$ cat src/rtl/msdf_otf_converter.sv
// Converts an MSD-first radix-2 signed-digit stream into a two's-complement
// frame value using on-the-fly conversion (Q / QM register pair, no CPA).
module msdf_otf_converter #(
  parameter int unsigned N = 8
) (
  input  logic         clk,
  input  logic         rst,
  input  logic [1:0]   in_digit,
  input  logic         in_valid,
  output logic         in_ready,
  output logic [N:0]   result,
  output logic         result_valid,
  input  logic         result_ready,
  output logic         digit_err
);

  localparam int unsigned CW = $clog2(N + 1);

  // Digit codes shared with the MSDF adder.
  localparam logic [1:0] R2_ZERO    = 2'b00;
  localparam logic [1:0] R2_POS_ONE = 2'b01;
  localparam logic [1:0] R2_NEG_ONE = 2'b11;

  typedef enum logic [1:0] {
    IDLE,
    ACC,
    DONE
  } state_t;

  state_t        state, state_next;
  logic [N:0]    q, qm, q_next, qm_next;
  logic [CW-1:0] cnt;
  logic          accept, last, illegal;

  // Handshake decode; ready depends only on state to avoid a comb loop.
  always_comb begin
    accept = in_valid && (state != DONE);
    last   = (cnt == CW'(N - 1));
  end

  // Next-state and handshake outputs.
  always_comb begin
    state_next   = state;
    in_ready     = 1'b1;
    result_valid = 1'b0;
    case (state)
      IDLE: if (accept) state_next = last ? DONE : ACC;
      ACC:  if (accept && last) state_next = DONE;
      DONE: begin
        in_ready     = 1'b0;
        result_valid = 1'b1;
        if (result_ready) state_next = IDLE;
      end
      default: state_next = IDLE;
    endcase
  end

  // On-the-fly append: each update is a shift plus a constant LSB.
  always_comb begin
    illegal = 1'b0;
    q_next  = {q[N-1:0], 1'b0};
    qm_next = {qm[N-1:0], 1'b1};
    case (in_digit)
      R2_POS_ONE: begin
        q_next  = {q[N-1:0], 1'b1};
        qm_next = {q[N-1:0], 1'b0};
      end
      R2_NEG_ONE: begin
        q_next  = {qm[N-1:0], 1'b1};
        qm_next = {qm[N-1:0], 1'b0};
      end
      R2_ZERO: begin
        q_next  = {q[N-1:0], 1'b0};
        qm_next = {qm[N-1:0], 1'b1};
      end
      default: illegal = 1'b1;
    endcase
  end

  // State, conversion registers, digit counter and sticky error flag.
  always_ff @(posedge clk) begin
    if (rst) begin
      state     <= IDLE;
      q         <= '0;
      qm        <= '1;
      cnt       <= '0;
      digit_err <= 1'b0;
    end else begin
      state <= state_next;
      if (state == DONE) begin
        if (result_ready) begin
          q   <= '0;
          qm  <= '1;
          cnt <= '0;
        end
      end else if (accept) begin
        q         <= q_next;
        qm        <= qm_next;
        cnt       <= cnt + CW'(1);
        digit_err <= (state == IDLE) ? illegal : (digit_err | illegal);
      end
    end
  end

  always_comb result = q;

endmodule

$ cat config.mk
export PLATFORM = asap7
export DESIGN_NAME = msdf_otf_converter
export DESIGN_NICKNAME = d
export VERILOG_FILES = /design/src/rtl/msdf_otf_converter.sv
export SDC_FILE = /design/constraint.sdc
export NUM_CORES = 1
export LEC_CHECK = 0
export BUFFER_PORTS_ARGS = -buffer_cell BUFx2_ASAP7_75t_R
export CAP_MARGIN = 40
export CORE_ASPECT_RATIO = 1.5
export CORE_UTILIZATION = 51
export CORNER = TC
export CTS_BUF_LIST = BUFx16f_ASAP7_75t_R
export DETAILED_ROUTE_END_ITERATION = 6
export PLACE_DENSITY = 0.76
export SETUP_SLACK_MARGIN = 50.0
export SLEW_MARGIN = 40
export SYNTH_ARGS = -nofsm -noshare
export SYNTH_HDL_FRONTEND = slang
export SYNTH_SLANG_ARGS = --single-unit
export TNS_END_PERCENT = 1
$ cat constraint.sdc
# times in ps, capacitances in fF
create_clock -name clk -period 210 [get_ports clk]
set_clock_uncertainty 10 [all_clocks]
set_input_delay 10.5 -clock clk [delete_from_list [all_inputs] [get_ports clk]]
set_output_delay 10.5 -clock clk [all_outputs]
set_load 1 [all_outputs]
Yosys cells after proc, flatten, opt, wreduce, memory -nomap -nowiden --
Index checks and enable logic that the tools add are counted.
Storage, ports and cells: register bits after elaboration 24, input bits 6
Operators by class: multiplexer cells 20, equality and inequality tests 9, reductions and logical operators 9, bitwise gates (word level) 2, add/sub/neg operators 1
Operators with widths (number):
- 2-to-1 mux 9 bit | 3
- 2-to-1 mux 8 bit | 3
- case mux 9 bit (2 select lines) | 1
- case mux 8 bit (2 select lines) | 1
- 2-to-1 mux 4 bit | 3
- 2-to-1 mux 2 bit | 4
- inequality test 2 bit, second input constant | 4
- case mux 2 bit (3 select lines) | 1
- adder 4 x 1 -> 4 bit, second input constant | 1
- == test 2 x 1 -> 1 bit, second input constant | 2
- == test 2 bit, second input constant | 2
- == test 4 x 3 -> 1 bit, second input constant | 1
- zero test 2 bit | 2
- 2-to-1 mux 1 bit | 4
- AND reduction 2 bit | 2
- AND reduction 3 bit | 1
- OR reduction 3 bit | 1
- logical AND 1 bit | 2
- nonzero test 2 bit | 1
- NOT 1 bit | 1
- bitwise OR 1 bit | 1

Logic depth before layout (Yosys ltp) --
Gate-level depths: netlist of run 1.
depth after elaboration 5, gate-level depth with buffers 5, mapped depth without buffers 4

Least setup slack after synthesis of run 1 --
Ideal clock, no wire load.
kind register to register, from register state[1], to register q[0], in the netlist result[0], arrival time 192.8 ps, path slack -11.5 ps, setup time 18.6 ps, stages on the path, launching flop included 6, cells stage by stage DFFHQNx1 INVx1 AO21x2 AND3x1 BUFx6f AO22x2
On the way: cells in the longest elaborated chain, start to end 4, elaborated cells on any way between the ends 7, classes of those cells 3 x eq/ne; 1 x mux; 3 x reduce/logical
RTL lines:
- start, declared | line 30 | state_t state, state_next;
- start signal, assigned | line 89 | state <= state_next;
- inequality test 2 bit | line 37 | accept = in_valid && (state != DONE);
- logical AND 1 bit | line 37
- nonzero test 2 bit (no line)
- AND reduction 2 bit (no line)
- end signal, assigned | line 97 | q <= q_next;
- end, declared | line 31 | logic [N:0] q, qm, q_next, qm_next;
Parallel ways exist; a longest one is shown, timed or not. A chain may end at the register's enable or synchronous reset.

Worst setup path in the final report of run 1 --
from register state[0], to register q[6], in the netlist result[6]
Same word-level chain as after synthesis.

==> results.cfg, run 1 <==
[route]
dr_total_vias = 1265
drt-total-wl_um = 326
route.m3.wl_um = 188
wl_per_cell_um = 1.538
routed_via_density = 5.967
wl_m2_um = 104
first_pass_iters = 2
drtIter0Drc = 28
antenna_left = 0
dr_wl_m4_um = 25
drc = 0

[placed_design]
place_congestion = 0.5129
io_buffers = 17
place_area_um2 = 20.14
pre_cts_ws_ps = 1.333
place_inst = 202
dpl.hpwl_um = 247.7

[global_route]
gr-total-overflow = 0
grt_max_degree = 22
grt_use_total_pct = 6.705
grt_pass1_wl_um = 518
grt_pass1_vias = 1210

[floorplanning]
die_area_um2 = 61.56
rows = 26
core_um2 = 32.98
start_util_pct = 52.30
ios = 18
die_width_um = 6.748
die_h_um = 9.122

[clocking]
clk_latency_ps = 37
cts.sinks = 24
tritoncts = done
numCtsBuffers = 3
cts_max_level = 1
cts_buffer_depth = 2
clock-root-buffer = BUFx16f
clkSlewWorstSetupHoldPaths_ps = 11

[timing]
finalCritPeriodShare_pct = 99.15
fmax_mhz = 4803
tightest_slew_ps = 77.77
hold_viol = 0
finalCriticalPeriod_ps = 208.2
rsz0062_at_grt = true
max-slew-margin-rel_pct = 75.70
drv_slew = 0
setup_viol = 0
layout_setup_ws_ps = 1.776

[worst_setup_path]
critical_path.cell_chain = INVx2 > OR3x2 > BUFx6f > NAND3x2 > OAI22x1
crit_path_start_kind = flip-flop
crit_fanout = 8
critical_path_class = flip-flop to flip-flop
cp_top_family = simple AND/OR/NAND/NOR gates
worst_path_max_delay_cell = DFFHQNx1
worstSetupEndpointType = flip-flop
crit_arrival_ps = 227
cp.required_ps = 229
slowest_delay_ps = 61
worst-path-buf-inv = 2

[cells_and_area]
design_area_um2 = 22.00
fin_util_pct = 66.71
area_growth_pct = 27.56
antenna_cells = 0
regArea_um2 = 6.998
stdcell_count = 212
final_nets = 167
layout-drive-gt1-share_pct = 33.13
multi_input_area_um2 = 8.719
n_fill_cell = 178

[yosys]
synth_async_sr_flop_share_pct = 0
postSynthAreaPerCell_um2 = 0.1307
synth.yosys.seq_area_share_pct = 40.57
yosysTopAreaCellShare_pct = 40.57
syn_nets = 138
yosysUniqueCellTypes = 27
ys_ff_latch = 24
synth_area_leaders = DFFHQNx1 41%, AO21x1 9.6%, AND3x1 9.1%
yosysMostFrequentCell = DFFHQNx1
synth_area_um2 = 17.25
synth_cells = 132
synth_top_area_cell = DFFHQNx1
yosys_warnings = 1
synth_common_cells = 24 x DFFHQNx1, 19 x AO21x1, 18 x AND3x1, 18 x INVx1
ys.flop_type = DFFHQNx1

[pwr]
power_leakage_nw = 20.38
p_total_mw = 0.3525
p_per_area_mw_per_mm2 = 16020
peakVddDrop_uv = 8129

[min_path]
min_path_type = primary input to flip-flop

[outcome]
status = completed

[run]
maxCapViolations = 0
## final timing paths
check,from,end,slack (ps),cells after the start
min,rst,digit_err,1,3
max reg2reg,state[0],result[6],2,5
max,state[0],result[6],2,5
min reg2reg,result[8],result[8],43,1
## stage by stage
step	setup TNS (ps)	hold WS, ps
finish	0	1.191
global route	-3.806	2.468
CTS	0	2.147
detailed placement	0	23.67
global placement	0	22.64
floorplan	-81.48	-4.791
## timing repair
item | in CTS | in global routing
pin swaps | 3 | 12
setup buffers | 2 | 1
setup endpoints to repair | 26 | 29
hold endpoints to repair | 2 | 0
hold buffers | 3 | 0
gates resized for setup | 2 | 8
## kinds of logic after synthesis
kind of cell,Yosys count,synth area share (%)
simple gates,35,19.27
compound gates,46,30.94
buf+inv,27,9.214
flops,24,40.57
## cell type report
cell class	instances	area share, %
multi-input combinational	81	39.63
sequential	24	31.81
timing repair buffer	30	12.46
tap	52	6.892
inverter	21	4.573
clock buffer	3	4.374
clock inverter	1	0.2651
## state kept, by name, summed over array words and instances, names as in the netlist
name,cells
cnt,4
digit_err,1
qm,8
result,9
state,2
## cell usage in the layout, fill, tap and decap left out, types with 3 or more instances in the layout
| master | count |
|---|---|
| DFFHQNx1 | 24 |
| AO21x1 | 19 |
| AND3x1 | 18 |
| INVx1 | 16 |
| BUFx2 | 16 |
| AOI22x1 | 8 |
| OAI22x1 | 8 |
| BUFx3 | 8 |
| BUFx6f | 6 |
| INVx2 | 5 |
| OA211x2 | 3 |
| NAND2x1 | 3 |
| OR3x1 | 3 |
| BUFx16f | 3 |
## power breakdown
| group | switching [mW] | leakage (nW) | internal, mW |
|---|---|---|---|
| sequential | 0.00771 | 5.31 | 0.146 |
| clock | 0.0495 | 1.59 | 0.100 |
| combinational | 0.0253 | 13.5 | 0.0237 |
## worst register-to-register path: cells and delay by family, from the launching register on
kind	cells	stage delay [ps]
simple gates	2	72
compound gates	1	23
flops	1	61
buf+inv	2	34
## per-layer routing
metal	up-vias	global-route usage, %	share of wire, %
M7	-	0	0
M6	0	0	0
M5	0	2.104	2.5
M4	10	2.707	7.7
M3	54	15.74	58
M2	681	11.36	32
M1	520	-	-
(Power assumes the default switching activity.)
==> inputs of run 2 (changes only) <==
--- a/config.mk
+++ b/config.mk
@@ -6,13 +6,12 @@
 export NUM_CORES = 1
 export LEC_CHECK = 0
 export BUFFER_PORTS_ARGS = -buffer_cell BUFx2_ASAP7_75t_R
-export CAP_MARGIN = 40
+export CAP_MARGIN = 20
 export CORE_ASPECT_RATIO = 1.5
-export CORE_UTILIZATION = 51
+export CORE_UTILIZATION = 40
 export CORNER = TC
 export CTS_BUF_LIST = BUFx16f_ASAP7_75t_R
 export DETAILED_ROUTE_END_ITERATION = 6
-export PLACE_DENSITY = 0.76
 export SETUP_SLACK_MARGIN = 50.0
 export SLEW_MARGIN = 40
 export SYNTH_ARGS = -nofsm -noshare
==> run 2 against run 1 <==
Critical path depth unchanged. Final cell count grew 2.8%. Global-route usage decreased by 0.85 points. Non-clock buffer count unchanged. Power is 0.36% higher. Clock power is essentially flat. Register-to-register slack is essentially flat. Utilization is 13 points lower. Sequential power barely moved. Via count down 1.3%.
==> results.cfg, run 2 (same netlist as run 1, synthesis figures left out) <==
[route]
wl_m2_um = 114
drtIter0Drc = 35
route.m3.wl_um = 184
dr_wl_m4_um = 15
drc = 0
wl_per_cell_um = 1.491
routed_via_density = 5.725
dr_total_vias = 1248
drt-total-wl_um = 325
antenna_left = 0
first_pass_iters = 2

[cells_and_area]
largest_reg_flops = 9
layout_commonest_cell = DFFHQNx1
stdcell_count = 218
layout-drive-gt1-share_pct = 33.75
fin_util_pct = 53.69
design_area_um2 = 22.25
final_cell_mix = 24 x DFFHQNx1, 19 x AO21x1, 17 x AND3x1
antenna_cells = 0
area_growth_pct = 29.00
final_nets = 167

[worst_setup_path]
crit_arrival_ps = 217
cp.required_ps = 220
crit-reg2reg-launch = state[0]
crit_path_start_kind = flip-flop
slowest_delay_ps = 64
worstRegToRegCells = 5
cp_top_family = flip-flops
critical_path.cell_chain = INVx2 > OR3x2 > AND3x2 > BUFx6f > AOI22x1
critPathLaunch = state[0]
worst_path_max_delay_cell = DFFHQNx1
reg2reg_setup_slack_ps = 3
crit_cells = 5
critical_path_class = flip-flop to flip-flop
crit_fanout = 8
worstSetupEndpointType = flip-flop
worst-path-buf-inv = 2
cp-endpoint = qm[0]
r2r-end = qm[0]

[global_route]
grt_max_degree = 22
gr-total-overflow = 0
grt_use_total_pct = 5.859
grt_pass1_vias = 1241
grt_pass1_wl_um = 540

[outcome]
status = completed

[floorplanning]
core_um2 = 41.44
die_area_um2 = 73.92
rows = 29
die_width_um = 7.361
start_util_pct = 41.63
die_h_um = 10.04
ios = 18

[run]
maxCapViolations = 0

[pwr]
pwr-share-seq_pct = 43.4
power_leakage_nw = 20.44
peakVddDrop_uv = 6717
p_sw_mw = 0.08286
clkPwrFrac_pct = 42.5
switching_share_pct = 23.42
combPwrFrac_pct = 14.1
p_int_mw = 0.2709
p_per_area_mw_per_mm2 = 15900

[placed_design]
io_buffers = 17
place_area_um2 = 20.60
place_inst = 210
place_congestion = 0.5126
dpl.hpwl_um = 254.1

[timing]
max-slew-margin-rel_pct = 75.29
hold_ws_ps = 7.594
setup_viol = 0
finalCritPeriodShare_pct = 98.46
tightest_slew_ps = 79.07
fmax_mhz = 4836
finalCriticalPeriod_ps = 206.8
hold_viol = 0
rsz0062_at_grt = true
finalSetupTns_ps = 0
drv_slew = 0

[clocking]
tritoncts = done
cts_buffer_depth = 2
cts_max_level = 1
cts.sinks = 24
clk_latency_ps = 37
clock-root-buffer = BUFx16f
numCtsBuffers = 3
clkSlewWorstSetupHoldPaths_ps = 11

[min_path]
min_path_type = primary input to flip-flop
hp-start = in_digit[0]
-- run 2: cell count changes in the layout (fill, tap and decap cells not counted) --
cell    delta
AND3x1     -1
BUFx3      -1
AND3x2     +1
BUFx6f     +1
-- run 2: timing repair --
action | CTS | global route
hold buffers | 3 | 0
pin swaps | 21 | 3
resized for setup | 8 | 2
setup buffers | 1 | 0
endpoints found under the setup margin | 26 | 28
endpoints found under the hold margin | 2 | 0
-- run 2: worst reg2reg max path, delay by kind of cell, from the launching register on --
kind	cells	stage delay, ps
AOI/OAI and AO/OA	1	17
buffers and inverters	2	39
DFF	1	64
and+or+nand+nor	2	61
-- run 2: power by group through the flow --
stage | sequential [mW] | combinational [mW] | clock [mW]
global route | 0.154 | 0.0523 | 0.157
CTS | 0.154 | 0.0498 | 0.152
global placement | 0.157 | 0.0486 | 0
floorplan | 0.156 | 0.0380 | 0
finish | 0.154 | 0.0498 | 0.150
detailed placement | 0.157 | 0.0486 | 0
-- run 2: routing by layer --
layer | GRT usage, % | share of wire [%]
M3 | 13.02 | 57
M4 | 1.648 | 4.6
M6 | 0 | 0
M2 | 11.28 | 35
M7 | 0 | 0
M5 | 2.153 | 3.1
-- run 2: area by class of cell --
class | count | area [um^2]
tap | 58 | 1.691
sequential | 24 | 6.998
fill | 232 | 19.19
clock inverter | 1 | 0.05832
multi-input combinational | 81 | 8.733
clock buffer | 3 | 0.9623
inverter | 21 | 1.006
timing repair buffer | 30 | 2.799
-- run 2: worst min-delay path by stage --
stage	slack (ps)	to	cells past startpoint
2_1_floorplan	-5	state[1]	1
5_1_grt	9	qm[0]	2
4_1_cts	6	qm[0]	2
3_3_place_gp	21	state[1]	2
3_5_place_dp	21	state[1]	2
6_report	8	qm[0]	2
-- run 2: per-stage QoR --
stage | setup WS [ps] | total power, mW
finish | 3.224 | 0.3538
global route | -2.830 | 0.3635
CTS | 2.353 | 0.3552
detailed placement | -2.438 | 0.2055
global placement | -1.450 | 0.2053
floorplan | -5.786 | 0.1938
==> inputs of run 3 (changes only) <==
--- a/config.mk
+++ b/config.mk
@@ -12,8 +12,9 @@
 export CORNER = TC
 export CTS_BUF_LIST = BUFx16f_ASAP7_75t_R
 export DETAILED_ROUTE_END_ITERATION = 6
+export REMOVE_ABC_BUFFERS = 1
 export SETUP_SLACK_MARGIN = 50.0
-export SLEW_MARGIN = 40
+export SLEW_MARGIN = 20
 export SYNTH_ARGS = -nofsm -noshare
 export SYNTH_HDL_FRONTEND = slang
 export SYNTH_SLANG_ARGS = --single-unit
==> run 3 against run 2 <==
Via count down 2.3%. Routed wire length shrank 5.5%. Utilization up 0.14 points. Clock-buffer cell count unchanged. Fmax increased by 2.4%. Sequential power hardly changed. Die area stayed put. Non-clock buffer count grew 4. Register-to-register slack improved by 5 ps. Flip-flop and latch count is the same. Critical endpoint is now result[2].
==> results.cfg, run 3 (same netlist as run 1, synthesis figures left out) <==
[cells_and_area]
antenna_cells = 0
stdcell_count = 222
design_area_um2 = 22.31
layout-drive-gt1-share_pct = 34.76
largest_reg_flops = 9
layout_commonest_cell = DFFHQNx1
area_growth_pct = 29.33
final_nets = 171
fin_util_pct = 53.84
final_cell_mix = 24 x DFFHQNx1, 20 x BUFx2, 19 x AO21x1
n_fill_cell = 243

[run]
maxCapViolations = 0

[clocking]
tritoncts = done
clk_latency_ps = 37
cts_buffer_depth = 2
clkSlewWorstSetupHoldPaths_ps = 11
numCtsBuffers = 3
cts_max_level = 1
cts.sinks = 24
clock-root-buffer = BUFx16f

[worst_setup_path]
crit_path_start_kind = flip-flop
crit_fanout = 8
critPathLaunch = state[1]
reg2reg_setup_slack_ps = 8
r2r-end = result[2]
crit-reg2reg-launch = state[1]
critical_path_class = flip-flop to flip-flop
cp-endpoint = result[2]
cp.required_ps = 229
worstRegToRegCells = 5
crit_arrival_ps = 221
worstSetupEndpointType = flip-flop

[pwr]
p_per_area_mw_per_mm2 = 15950
power_leakage_nw = 20.08
p_total_mw = 0.3558
peakVddDrop_uv = 8795

[placed_design]
io_buffers = 17
dpl.hpwl_um = 241.2
place_inst = 212
place_congestion = 0.4951
pre_cts_ws_ps = 2.398
place_area_um2 = 20.59

[route]
drtIter0Drc = 25
routed_via_density = 5.491
first_pass_iters = 3
antenna_left = 0
drt-total-wl_um = 307
dr_total_vias = 1219
dr_wl_m4_um = 21
wl_m2_um = 104
drc = 0
route.m3.wl_um = 172
wl_per_cell_um = 1.383

[global_route]
grt_pass1_wl_um = 520
grt_max_degree = 22
gr-total-overflow = 0
grt_pass1_vias = 1207
grt_use_total_pct = 5.623

[timing]
rsz0062_at_grt = true
fmax_mhz = 4952
setup_viol = 0
finalCritPeriodShare_pct = 96.17
hold_viol = 0
layout_setup_ws_ps = 8.045
drv_slew = 0
hold_ws_ps = 0.5974
finalCriticalPeriod_ps = 202.0
max-slew-margin-rel_pct = 76.63
finalSetupTns_ps = 0
tightest_slew_ps = 74.80

[floorplanning]
die_area_um2 = 73.92
rows = 29
die_width_um = 7.361
start_util_pct = 41.63
ios = 18
die_h_um = 10.04
core_um2 = 41.44

[min_path]
min_path_type = primary input to flip-flop

[outcome]
status = completed
-- run 3: cell types whose count changed in the layout (fill, tap and decap cells not counted), sizes merged --
cell | previous run | this run
BUF | 33 | 37
-- run 3: routing by layer --
metal,track usage [%],up-vias,share of wire [%]
M2,10.52,634,34
M5,2.096,0,2.6
M3,12.60,46,56
M7,0,-,0
M1,-,528,-
M6,0,0,0
M4,1.766,11,6.8
-- run 3: worst min path at each step --
| stage | start | endpoint | slack (ps) | cells after the start |
|---|---|---|---|---|
| 4_1_cts | rst | digit_err | 0.5 | 3 |
| 5_1_grt | rst | digit_err | 2 | 3 |
| 2_1_floorplan | rst | state[1] | -5 | 1 |
| 3_3_place_gp | rst | state[1] | 22 | 2 |
| 6_report | rst | digit_err | 0.6 | 3 |
| 3_5_place_dp | rst | state[1] | 22 | 2 |
-- run 3: critical path, cell delays in order (launching register included) --
cell      delay [ps]
DFFHQNx1          61
INVx1             16
AO21x2            31
BUFx6f            19
NAND3x2           34
OAI22x1           21
-- run 3: area by class of cell --
cell class | instances | area [um^2] | share of cell area, %
timing repair buffer | 34 | 2.858 | 12.81
multi-input combinational | 81 | 8.733 | 39.15
tap | 58 | 1.691 | 7.582
inverter | 21 | 0.9914 | 4.444
clock inverter | 1 | 0.07290 | 0.3268
clock buffer | 3 | 0.9623 | 4.314
sequential | 24 | 6.998 | 31.37
-- run 3: power by group --
group	switching (mW)	total (mW)	internal, mW	leakage (nW)
Sequential	0.00735	0.153	0.146	5.31
Clock	0.0518	0.153	0.101	1.61
Combinational	0.0250	0.0497	0.0247	13.2
Total	0.0842	0.356	0.272	20.1
-- run 3: what timing repair did --
item                       in CTS  in global routing
setup buffers                   3                  0
hold buffers                    3                  0
setup endpoints to repair      26                 28
pin swaps                       3                  0
resized for setup               5                  0
hold endpoints to repair        2                  0
